<file path="config.mk">
export PLATFORM = ihp-sg13g2
export DESIGN_NAME = fft4_frame_ctrl_flat
export DESIGN_NICKNAME = d
export VERILOG_FILES = /design/src/rtl/fft4_frame_if.sv /design/src/rtl/fft4_frame_ctrl.sv /design/src/flat_wrapper.sv
export SDC_FILE = /design/constraint.sdc
export NUM_CORES = 1
export LEC_CHECK = 0
export BUFFER_PORTS_ARGS = -buffer_cell sg13g2_buf_4
export CORE_UTILIZATION = 60
export CTS_CLUSTER_DIAMETER = 60
export DETAILED_ROUTE_END_ITERATION = 8
export PLACE_DENSITY = 0.92
export SLEW_MARGIN = 5
export SYNTH_ARGS = -nofsm -noshare
export SYNTH_HDL_FRONTEND = slang
export SYNTH_SLANG_ARGS = --single-unit
</file>
<file path="constraint.sdc">
create_clock -name clk -period 1.8 [get_ports clk]
set_input_delay 0.09 -clock clk [delete_from_list [all_inputs] [get_ports clk]]
set_output_delay 0.09 -clock clk [all_outputs]
set_load 0.01 [all_outputs]
</file>
<file path="src/rtl/fft4_frame_if.sv">
// Handshake bundle for the 4-point FFT frame controller.
// Sample input port, bin output port and busy status.
interface fft4_frame_if #(
  parameter int DW = 2,
  parameter int OW = DW + 2
);
  logic                 in_valid;
  logic                 in_ready;
  logic signed [DW-1:0] in_data;
  logic                 out_valid;
  logic                 out_ready;
  logic signed [OW-1:0] out_re;
  logic signed [OW-1:0] out_im;
  logic [1:0]           out_idx;
  logic                 out_last;
  logic                 busy;

  modport slave (
    input  in_valid, in_data, out_ready,
    output in_ready, out_valid, out_re, out_im,
    output out_idx, out_last, busy
  );

  modport master (
    output in_valid, in_data, out_ready,
    input  in_ready, out_valid, out_re, out_im,
    input  out_idx, out_last, busy
  );
endinterface

</file>
<file path="src/rtl/fft4_frame_ctrl.sv">
// Streaming frame controller around a radix-4 4-point FFT butterfly.
// Optional FFT4_BITREV_EN: emit bins in bit-reversed order 0,2,1,3.
module fft4_frame_ctrl #(
  parameter int DW = 2,
  parameter int OW = DW + 2
) (
  input logic         clk,
  input logic         rst_n,
  fft4_frame_if.slave bus
);

  typedef enum logic [1:0] {
    COLLECT = 2'd0,
    COMPUTE = 2'd1,
    EMIT    = 2'd2
  } state_e;

  state_e state_q, state_d;
  logic [1:0] cnt_q, cnt_d;
  logic [1:0] seq_q, seq_d;
  logic [1:0] k;

  logic signed [DW-1:0] samp_q [4];
  logic signed [OW-1:0] re_q [4];
  logic signed [OW-1:0] im_q [4];
  logic signed [OW-1:0] xe [4];
  logic signed [OW-1:0] br [4];
  logic signed [OW-1:0] bi [4];

  logic in_fire;
  logic out_fire;

  assign in_fire  = bus.in_valid && (state_q == COLLECT);
  assign out_fire = bus.out_ready && (state_q == EMIT);

`ifdef FFT4_BITREV_EN
  assign k = {seq_q[0], seq_q[1]};
`else
  assign k = seq_q;
`endif

  // State and counter registers
  always_ff @(posedge clk) begin
    if (!rst_n) begin
      state_q <= COLLECT;
      cnt_q   <= 2'd0;
      seq_q   <= 2'd0;
    end else begin
      state_q <= state_d;
      cnt_q   <= cnt_d;
      seq_q   <= seq_d;
    end
  end

  // Next-state: collect 4, compute once, emit 4
  always_comb begin
    state_d = state_q;
    cnt_d   = cnt_q;
    seq_d   = seq_q;
    case (state_q)
      COLLECT: begin
        if (in_fire) begin
          cnt_d = cnt_q + 2'd1;
          if (cnt_q == 2'd3) state_d = COMPUTE;
        end
      end
      COMPUTE: begin
        seq_d   = 2'd0;
        state_d = EMIT;
      end
      EMIT: begin
        if (out_fire) begin
          seq_d = seq_q + 2'd1;
          if (seq_q == 2'd3) state_d = COLLECT;
        end
      end
      default: state_d = COLLECT;
    endcase
  end

  // Butterfly on sign-extended samples
  always_comb begin
    for (int i = 0; i < 4; i++) begin
      xe[i] = {{(OW-DW){samp_q[i][DW-1]}}, samp_q[i]};
    end
    br[0] = xe[0] + xe[1] + xe[2] + xe[3];
    bi[0] = '0;
    br[1] = xe[0] - xe[2];
    bi[1] = xe[3] - xe[1];
    br[2] = xe[0] + xe[2] - xe[1] - xe[3];
    bi[2] = '0;
    br[3] = xe[0] - xe[2];
    bi[3] = xe[1] - xe[3];
  end

  // Sample capture and bin latching
  always_ff @(posedge clk) begin
    if (!rst_n) begin
      for (int i = 0; i < 4; i++) begin
        samp_q[i] <= '0;
        re_q[i]   <= '0;
        im_q[i]   <= '0;
      end
    end else begin
      if (in_fire) samp_q[cnt_q] <= bus.in_data;
      if (state_q == COMPUTE) begin
        for (int i = 0; i < 4; i++) begin
          re_q[i] <= br[i];
          im_q[i] <= bi[i];
        end
      end
    end
  end

  assign bus.in_ready  = (state_q == COLLECT);
  assign bus.busy      = (state_q != COLLECT);
  assign bus.out_valid = (state_q == EMIT);
  assign bus.out_re    = bus.out_valid ? re_q[k] : '0;
  assign bus.out_im    = bus.out_valid ? im_q[k] : '0;
  assign bus.out_idx   = bus.out_valid ? k : 2'd0;
  assign bus.out_last  = bus.out_valid && (seq_q == 2'd3);

endmodule

</file>
<file path="src/flat_wrapper.sv">
// flat-port wrapper written by rule: the top's interface ports become plain ports
module fft4_frame_ctrl_flat 
#(
  parameter int DW = 2,
  parameter int OW = DW + 2
)
  (clk, rst_n, bus_in_valid, bus_in_data, bus_out_ready, bus_in_ready, bus_out_valid, bus_out_re, bus_out_im, bus_out_idx, bus_out_last, bus_busy);
  fft4_frame_if #(.DW(DW), .OW(OW)) bus_i ();
  input logic clk;
  input logic rst_n;
  input wire logic [$bits(bus_i.in_valid)-1:0] bus_in_valid;
  input wire logic [$bits(bus_i.in_data)-1:0] bus_in_data;
  input wire logic [$bits(bus_i.out_ready)-1:0] bus_out_ready;
  output wire logic [$bits(bus_i.in_ready)-1:0] bus_in_ready;
  output wire logic [$bits(bus_i.out_valid)-1:0] bus_out_valid;
  output wire logic [$bits(bus_i.out_re)-1:0] bus_out_re;
  output wire logic [$bits(bus_i.out_im)-1:0] bus_out_im;
  output wire logic [$bits(bus_i.out_idx)-1:0] bus_out_idx;
  output wire logic [$bits(bus_i.out_last)-1:0] bus_out_last;
  output wire logic [$bits(bus_i.busy)-1:0] bus_busy;
  assign bus_i.in_valid = bus_in_valid;
  assign bus_i.in_data = bus_in_data;
  assign bus_i.out_ready = bus_out_ready;
  assign bus_in_ready = bus_i.in_ready;
  assign bus_out_valid = bus_i.out_valid;
  assign bus_out_re = bus_i.out_re;
  assign bus_out_im = bus_i.out_im;
  assign bus_out_idx = bus_i.out_idx;
  assign bus_out_last = bus_i.out_last;
  assign bus_busy = bus_i.busy;
  fft4_frame_ctrl #(.DW(DW), .OW(OW)) u_core (.clk(clk), .rst_n(rst_n), .bus(bus_i));
endmodule
</file>
==> run metrics, run 1 <==
status=finished, final reports clean; placed cell area=4229 um^2; Worst-Margin Slew=0.3552 ns; post-cts sizing count=0; flops & latches, synth=31; design area=between 4000 and 5000 um^2; tap cells=0; remaining antenna violation count=0; router iterations before antenna repair=4; Setup TNS=0 ns; CP arrival=1.50 ns; Metal3 wire length=between 2 and 3 mm; Syn. warnings=1; largest cells by area after synthesis=dfrbpq_1 39%, o21ai_1 8.6%, nand2_1 6.1%, nor2_1 5.2%, a21oi_1 4.4%; Clock Tree Root=buf_4; largest net degree at the start of global routing=9; Clk pwr share=24.5%; Synth-to-Final Area Change=11.86%; most common cell after layout, fill and taps aside=o21ai_1; Util after Layout=72.04%; DR DRC count=0; DR WL/cell=20.59 um; die area=13370 um^2; Global Route Usage Sum=7.200%; Mapped Cells=approximately 270; worst setup path class=flop to flop; number of H-tree levels=3; gr ovfl total=0; TritonCTS clock tree=done; pins over their fanout limit=0; most frequent cells in the layout=37 x o21ai_1, 33 x nand2_1, 31 x dfrbpq_1, 31 x tiehi; Distinct cells, synth=31; Peak VDD IR=5725 uV; filler instances=approximately 310; sequential share of the synthesized area=between 30% and 40%; Setup crit end kind=flop; via count=1968; Clock Path Buffers=2; CP required=between 1.5 and 2 ns; Die Wd=115.7 um; internal power=1.179 mW; logic gate share of total power=under 10%; Max Slew Vio Count=0; global-route wire length before repair=around 11 mm; clock skew=0.007750 ns; postcts setup bufs=0; Port Buffers=19; Post-Route WL=6.732 mm; Sw Ratio=17.49%; Clock Latency Late Sink=around 0.22 ns; DR WL Metal4=388 um; Final Hold Viols=0; RSZ-0062 raised after global routing=no; P_sw=249.9 uW; Layout Cells excl Fill=327; final period utilization=approximately four fifths; Power Density=327.3 nW/um^2; Seq pwr share=67.0%; Overall Power=1.429 mW; HP Class=input pin to flop; Initial DRC Count=105; CTS sink cnt=31; clock transition at the registers of the reported paths=0.04 ns; number of global-route vias before repair=1881; number of antenna violations at the first check in global routing=0; placed cells=between 300 and 400; core box area=around 6100 um^2; num rows=20; Final Net Count=approximately 330; highest metal used=Metal5; CTS hold repair buffers=0; top_reg_cell synth=dfrbpq_1; top cell type by total area after synthesis=dfrbpq_1; leakage dissipation=123.4 nW; post-route minimum period=~1.4 ns; Starting Density=64.40%; Die Ht=115.7 um; share of cells above drive strength 1=10.09%; Synth Cell Area=between 3000 and 4000 um^2; fmax=708.5 MHz; Ant. Diodes=0; Max Cap Viol=0; total CTS buffers=9; wire length on Metal2=3.440 mm; DP Wirelength=approximately 5.2 mm; crit-path max FO=8; Critical Path Start Type=flop; Slew HR=a little under nine tenths; Post-Syn Area per Cell=14.56 um^2; post-synth top area share=38.91%; final count of negative-setup-slack endpoints=0; IO Pins=20; Placer Congestion=0.4749; Avg Vias per Cell=6.018
synthesized netlist by cell type (2+ instances only):
cell      count
o21ai_1      37
nand2_1      33
dfrbpq_1     31
nor2_1       28
a21oi_1      19
and2_1       16
inv_1         9
nand2b_1      9
nor2b_1       9
xnor2_1       9
a22oi_1       7
nor3_1        7
buf_1         6
mux2_1        6
xor2_1        6
a21o_1        5
a221oi_1      5
buf_8         5
nand3_1       3
or2_1         3
buf_16        2
mux2_2        2
nand2_2       2
nand4_1       2
final cells by class:
class / count / area (um^2) / area share [%]
clock buffer: 9 / 130.6 / 2.993
clock inverter: 1 / 5.443 / 0.1247
inverter: 9 / 48.99 / 1.122
multi-input combinational: 212 / 2052 / 47.01
sequential: 31 / 1519 / 34.79
tie: 31 / 225.0 / 5.154
timing repair buffer: 34 / 384.7 / 8.811
per-stage QoR:
stage | worst slack [ns] | hold slack (ns)
3_3_place_gp | 0.5486 | 0.2721
2_1_floorplan | 0.6597 | 0.1958
4_1_cts | 0.3991 | 0.06290
6_report | 0.3885 | 0.07370
3_5_place_dp | 0.4269 | 0.2780
5_1_grt | 0.2926 | 0.06013
routing by layer:
layer | up-vias | global-route usage [%]
Metal1 | 1015 | -
Metal2 | 868 | 19.47
Metal3 | 82 | 10.52
Metal4 | 3 | 0
Metal5 | - | 0
worst max-delay path, cell delays in order (launching register included):
cell and delay, ns:
dfrbpq_1 0.21, buf_1 0.18, nand2_2 0.08, a221oi_1 0.33
mux2_2 0.25, nor2_1 0.06, a22oi_1 0.07, o21ai_1 0.10
cell families (layout without fill, tap and decap cells):
| group | Yosys count | after routing | share of synthesized area [%] |
|---|---|---|---|
| xor gates and xnor gates | 15 | 15 | 5.579 |
| AOI/OAI and AO/OA | 73 | 73 | 18.45 |
| muxes | 8 | 8 | 3.812 |
| other | 1 | 31 | 0.1860 |
| buffers and inverters | 24 | 53 | 8.322 |
| DFF | 31 | 31 | 38.91 |
| and+or+nand+nor | 116 | 116 | 24.73 |
registers in the layout (all words and copies together), names as in the netlist, named ones only:
name and count:
u_core.k 2, u_core.cnt_q 2, u_core.im_q 5, u_core.re_q 10
u_core.samp_q 8, u_core.state_q 2
power by group through the flow:
stage	registers (mW)	clock network, mW	logic [mW]
floorplan	0.961	0	0.106
global placement	0.966	0	0.113
detailed placement	0.968	0	0.118
CTS	0.957	0.357	0.119
global route	0.958	0.387	0.134
finish	0.958	0.350	0.122
final timing paths:
check                                  startpoint                                end  slack, ns  depth (start not counted)
setup reg to reg    u_core.samp_q[3][0]$_DFFE_PP_    u_core.re_q[0][2]$_SDFFCE_PN0P_       0.39                          7
setup / recovery    u_core.samp_q[3][0]$_DFFE_PP_    u_core.re_q[0][2]$_SDFFCE_PN0P_       0.39                          7
hold reg to reg   u_core.im_q[3][1]$_SDFFCE_PN0P_    u_core.im_q[3][1]$_SDFFCE_PN0P_       0.29                          2
hold / removal                     bus_in_data[0]  u_core.samp_q[0][0]$_SDFFCE_PN0P_       0.07                          3
(Power assumes the default switching activity.)
==> run 2: changes to the inputs <==
--- a/config.mk
+++ b/config.mk
@@ -6,10 +6,10 @@
 export NUM_CORES = 1
 export LEC_CHECK = 0
 export BUFFER_PORTS_ARGS = -buffer_cell sg13g2_buf_4
-export CORE_UTILIZATION = 60
+export CORE_UTILIZATION = 54
 export CTS_CLUSTER_DIAMETER = 60
 export DETAILED_ROUTE_END_ITERATION = 8
-export PLACE_DENSITY = 0.92
+export PLACE_DENSITY = 0.88
 export SLEW_MARGIN = 5
 export SYNTH_ARGS = -nofsm -noshare
 export SYNTH_HDL_FRONTEND = slang
==> constraint.sdc (replaced) <==
create_clock -name clk -period 1.25 [get_ports clk]
set_input_delay 0.0625 -clock clk [delete_from_list [all_inputs] [get_ports clk]]
set_output_delay 0.0625 -clock clk [all_outputs]
set_load 0.01 [all_outputs]
==> run metrics, run 2 (synthesis results as in run 1) <==
final period utilization=96.14%; fmax=roughly 830 MHz; max incr delay on CP=0.22 ns; Power Density=between 400 and 500 nW/um^2; Ant. Diodes=0; worst setup path class=flop to flop; pins over their fanout limit=0; HP Class=input pin to flop; global-route wire length before repair=11.25 mm; clock skew=0.008866 ns; number of antenna violations at the first check in global routing=0; Worst-Margin Slew=0.2486 ns; Slew HR=90.09%; die area=14400 um^2; Initial DRC Count=116; Clock Latency Late Sink=around 0.22 ns; crit-path max FO=8; TritonCTS clock tree=done; gr ovfl total=0; critical path's top delay family=compound AO/OA/AOI/OAI gates; Util after Layout=between 60 and 70%; Clock Tree Root=buf_4; CTS hold repair buffers=0; number of global-route vias before repair=1989; Max Cap Viol=0; Clock Path Buffers=2; max reg flops=10; clock transition at the registers of the reported paths=0.04 ns; share of cells above drive strength 1=13.31%; most common cell after layout, fill and taps aside=o21ai_1; Die Ht=between 100 and 150 um; Slowest cell on crit path=dfrbpq_2; leakage dissipation=179.9 nW; num rows=22; status=finished, final reports clean; Final Hold Viols=0; Global Route Usage Sum=6.985%; Peak VDD IR=around 5600 uV; Post-Route WL=around 6.7 mm; largest register by flop count=u_core.re_q; Final Net Count=345; total CTS buffers=9; placed cells=324; Critical Path Start Type=flop; top flop regs=u_core.re_q: 10 flops, u_core.samp_q: 8 flops, u_core.im_q: 5 flops; CTS sink cnt=31; Placer Congestion=0.4654; IO Pins=20; Crit path buffers/inverters=1; CP most frequent cell=a21o_1; Avg Vias per Cell=5.938; Overall Power=2.071 mW; Die Wd=120.0 um; largest net degree at the start of global routing=9; DR DRC count=0; router iterations before antenna repair=4; Setup crit end kind=flop; CP required=1.35 ns; Setup TNS=0 ns; core box area=7025 um^2; CP arrival=approximately 1.3 ns; number of H-tree levels=3; filler instances=377; Cell Chain, Critical Path=buf_1, nand2b_2, a21o_1, a21o_1, a221oi_1, nand2b_1, o21ai_1; Starting Density=55.55%; DP Wirelength=5.163 mm; DR WL/cell=19.88 um; tap cells=0; Max Slew Vio Count=0; Port Buffers=19; most frequent cells in the layout=37 x o21ai_1, 33 x nand2_1, 31 x tiehi; via count=2007; Layout Cells excl Fill=338; final count of negative-setup-slack endpoints=0; Synth-to-Final Area Change=14.64%; remaining antenna violation count=0; post-route minimum period=roughly 1.2 ns
[run 2: cell count changes in the layout (fill, tap and decap cells not counted), sizes merged]
cell  delta
buf     +11
[run 2: final cells by class]
class	count	area [um^2]	share of cell area, %
sequential	31	1526	34.10
multi-input combinational	212	2065	46.15
timing repair buffer	45	473.6	10.58
clock buffer	9	130.6	2.920
tie	31	225.0	5.028
clock inverter	1	5.443	0.1217
inverter	9	48.99	1.095
[run 2: worst min-delay path, stage by stage]
cell and delay [ns]:
buf_4 0.06, nand2_1 0.03, a21oi_1 0.05
[run 2: routing by layer]
| metal | routed length [um] | GRT usage (%) | share of wire [%] | up-vias |
|---|---|---|---|---|
| Metal5 | 0 | 0 | 0 | - |
| Metal4 | 360 | 0.3328 | 5.4 | 0 |
| Metal3 | 2820 | 10.60 | 42 | 80 |
| Metal2 | 3537 | 17.94 | 53 | 889 |
| Metal1 | - | - | - | 1038 |
[run 2: report_power, final]
part,internal [mW],switching (mW)
combinational,0.0754,0.106
clock,0.265,0.245
sequential,1.36,0.0160
[run 2: per-stage QoR]
stage	area, um^2	hold WS (ns)	setup WS, ns
2_1_floorplan	4121	0.1683	0.1097
4_1_cts	4425	0.01740	0.01645
3_5_place_dp	4286	0.2479	0.01037
3_3_place_gp	4286	0.2448	0.07892
5_1_grt	4474	0.02553	-0.01883
6_report	4474	0.02483	0.04821
[run 2: timing repair]
action / in CTS / in global routing
setup endpoints to repair: 1 / 13
pin swaps: 0 / 1
gates resized for setup: 2 / 7
hold endpoints to repair: 0 / 0
setup buffers: 0 / 4
[run 2: worst paths after layout]
| check | startpoint | slack [ns] | end | cells past startpoint |
|---|---|---|---|---|
| worst max-delay path | u_core.samp_q[3][0]$_DFFE_PP_ | 0.05 | u_core.re_q[2][2]$_SDFFCE_PN0P_ | 7 |
| worst min-delay path | bus_in_data[1] | 0.02 | u_core.samp_q[0][1]$_SDFFCE_PN0P_ | 3 |
| worst max register to register | u_core.samp_q[3][0]$_DFFE_PP_ | 0.05 | u_core.re_q[2][2]$_SDFFCE_PN0P_ | 7 |
| worst min register to register | u_core.im_q[3][0]$_SDFFCE_PN0P_ | 0.28 | u_core.im_q[3][0]$_SDFFCE_PN0P_ | 2 |
==> run 3: changes to the inputs <==
--- a/config.mk
+++ b/config.mk
@@ -10,6 +10,7 @@
 export CTS_CLUSTER_DIAMETER = 60
 export DETAILED_ROUTE_END_ITERATION = 8
 export PLACE_DENSITY = 0.88
+export SETUP_SLACK_MARGIN = 0.1
 export SLEW_MARGIN = 5
 export SYNTH_ARGS = -nofsm -noshare
 export SYNTH_HDL_FRONTEND = slang
==> run metrics, run 3 (synthesis results as in run 1) <==
status=finished, final reports clean; Layout Cells excl Fill=350; Die Ht=120.0 um; CTS hold repair buffers=0; HP Class=input pin to flop; number of global-route vias before repair=approximately 2000; share of cells above drive strength 1=16.29%; Setup crit end kind=flop; Slowest cell on crit path=dfrbpq_2; Critical Path Source=u_core.samp_q[2][0]$_SDFFCE_PN0P_; Peak VDD IR=just under 5000 uV; wire length on Metal2=3.712 mm; Final Net Count=357; global-route wire length before repair=11.45 mm; Ant. Diodes=0; most common cell after layout, fill and taps aside=o21ai_1; Util after Layout=between 60 and 70%; Clock Tree Root=buf_4; Critical R2R Launch=u_core.samp_q[2][0]$_SDFFCE_PN0P_; final count of negative-setup-slack endpoints=0; DR WL Metal4=366 um; clock transition at the registers of the reported paths=~0.04 ns; Post-Route WL=roughly 7 mm; number of antenna violations at the first check in global routing=0; Avg Vias per Cell=just under 6; Setup TNS=0 ns; tap cells=0; reg2reg end=u_core.re_q[0][2]$_SDFFCE_PN0P_; most frequent cells in the layout=37 x o21ai_1, 32 x nand2_1, 31 x tiehi; Initial DRC Count=158; largest net degree at the start of global routing=9; total CTS buffers=9; router iterations before antenna repair=4; DR WL/cell=19.93 um; Worst Hold Depth=3; largest register by flop count=u_core.re_q; P_sw=368.4 uW; Global Route Usage Sum=under 10%; final hold slack=0.02598 ns; Synth-to-Final Area Change=17.99%; remaining antenna violation count=0; Max Slew Vio Count=0; Die Wd=around 120 um; Metal3 wire length=2.896 mm; Max Cap Viol=0; slack of the worst reg-to-reg path=0.08 ns; TritonCTS clock tree=done; RSZ-0062 raised after global routing=yes; max reg flops=10; number of H-tree levels=3; CTS sink cnt=31; max incr delay on CP=0.22 ns; Starting Density=55.55%; top flop regs=u_core.re_q: 10 flops, u_core.samp_q: 8 flops, u_core.im_q: 5 flops; final period utilization=93.78%; Clk pwr share=24.4%; IO Pins=20; Slew HR=90.23%; Clock Latency Late Sink=between 0.2 and 0.25 ns; Power Density=451.4 nW/um^2; die area=14400 um^2; logic gate share of total power=9.1%; Placer Congestion=0.4654; worst setup path class=flop to flop; internal power=1.710 mW; placed cells=324; Sw Ratio=17.72%; Hold Crit Endpoint=u_core.samp_q[0][1]$_SDFFCE_PN0P_; clock skew=0.007887 ns; DP Wirelength=5.163 mm; pins over their fanout limit=0; post-route minimum period=1.172 ns; crit-path max FO=6; Worst-Margin Slew=0.2449 ns; CP arrival=about 1.3 ns; CP required=between 1 and 1.5 ns; num rows=22; DR DRC count=0; Final Hold Viols=0; Port Buffers=19; gr ovfl total=0; via count=2059; hold path startpoint=bus_in_data[1]; path depth of the worst reg2reg path=7; fmax=853.1 MHz; leakage dissipation=~180 nW; core box area=7025 um^2; Critical Path Start Type=flop; Cell Chain, Critical Path=nand2_2, a221oi_1, buf_2, mux2_2, nor2_1, a22oi_1, o21ai_1; Seq pwr share=66.4%; Clock Path Buffers=2
## run 3: how the worst max path moves through the flow
stage                                           end  slack [ns]  cells after the start
finish              u_core.re_q[0][2]$_SDFFCE_PN0P_        0.08                      7
global route        u_core.re_q[0][2]$_SDFFCE_PN0P_        0.03                      7
CTS                 u_core.re_q[0][2]$_SDFFCE_PN0P_        0.05                      7
detailed placement  u_core.re_q[2][2]$_SDFFCE_PN0P_        0.01                      7
global placement    u_core.re_q[2][2]$_SDFFCE_PN0P_        0.08                      7
floorplan           u_core.re_q[0][2]$_SDFFCE_PN0P_        0.11                      7
## run 3: metal layers
| metal | part of all wire [%] | GRT usage (%) |
|---|---|---|
| Metal2 | 53 | 18.54 |
| Metal3 | 42 | 10.63 |
| Metal4 | 5.2 | 0.2329 |
| Metal5 | 0 | 0 |
## run 3: critical path: cells and delay by family (launching register included)
family / cells / cell delay (ns)
AOI/OAI and AO/OA: 3 / 0.35
muxes: 1 / 0.18
DFF: 1 / 0.22
buffers and inverters: 1 / 0.15
and+or+nand+nor: 2 / 0.14
## run 3: timing repair
| item | in CTS | in global routing |
|---|---|---|
| setup buffers | 5 | 11 |
| gates resized for setup | 7 | 15 |
| setup endpoints to repair | 13 | 25 |
| pin swaps | 1 | 8 |
## run 3: stage by stage
stage	setup slack, ns	area, um^2	power (mW)
6_report	0.07776	4605	2.079
4_1_cts	0.04922	4474	2.075
3_5_place_dp	0.01037	4286	1.565
3_3_place_gp	0.07892	4286	1.561
2_1_floorplan	0.1097	4121	1.537
5_1_grt	0.03165	4605	2.161
## run 3: power by group through the flow
stage / Sequential, mW / Combinational [mW] / Clock [mW]
6_report: 1.38 / 0.190 / 0.508
5_1_grt: 1.38 / 0.212 / 0.569
4_1_cts: 1.38 / 0.177 / 0.520
3_5_place_dp: 1.39 / 0.173 / 0
3_3_place_gp: 1.39 / 0.169 / 0
2_1_floorplan: 1.38 / 0.153 / 0
## run 3: final cells by class
class	count	area (um^2)
clock buffers	9	130.6
clock inverters	1	5.443
fillers	359	2420
inverters	9	48.99
multi-input cells	212	2090
flip-flops and latches	31	1531
tie cells	31	225.0
repair buffers	57	573.4
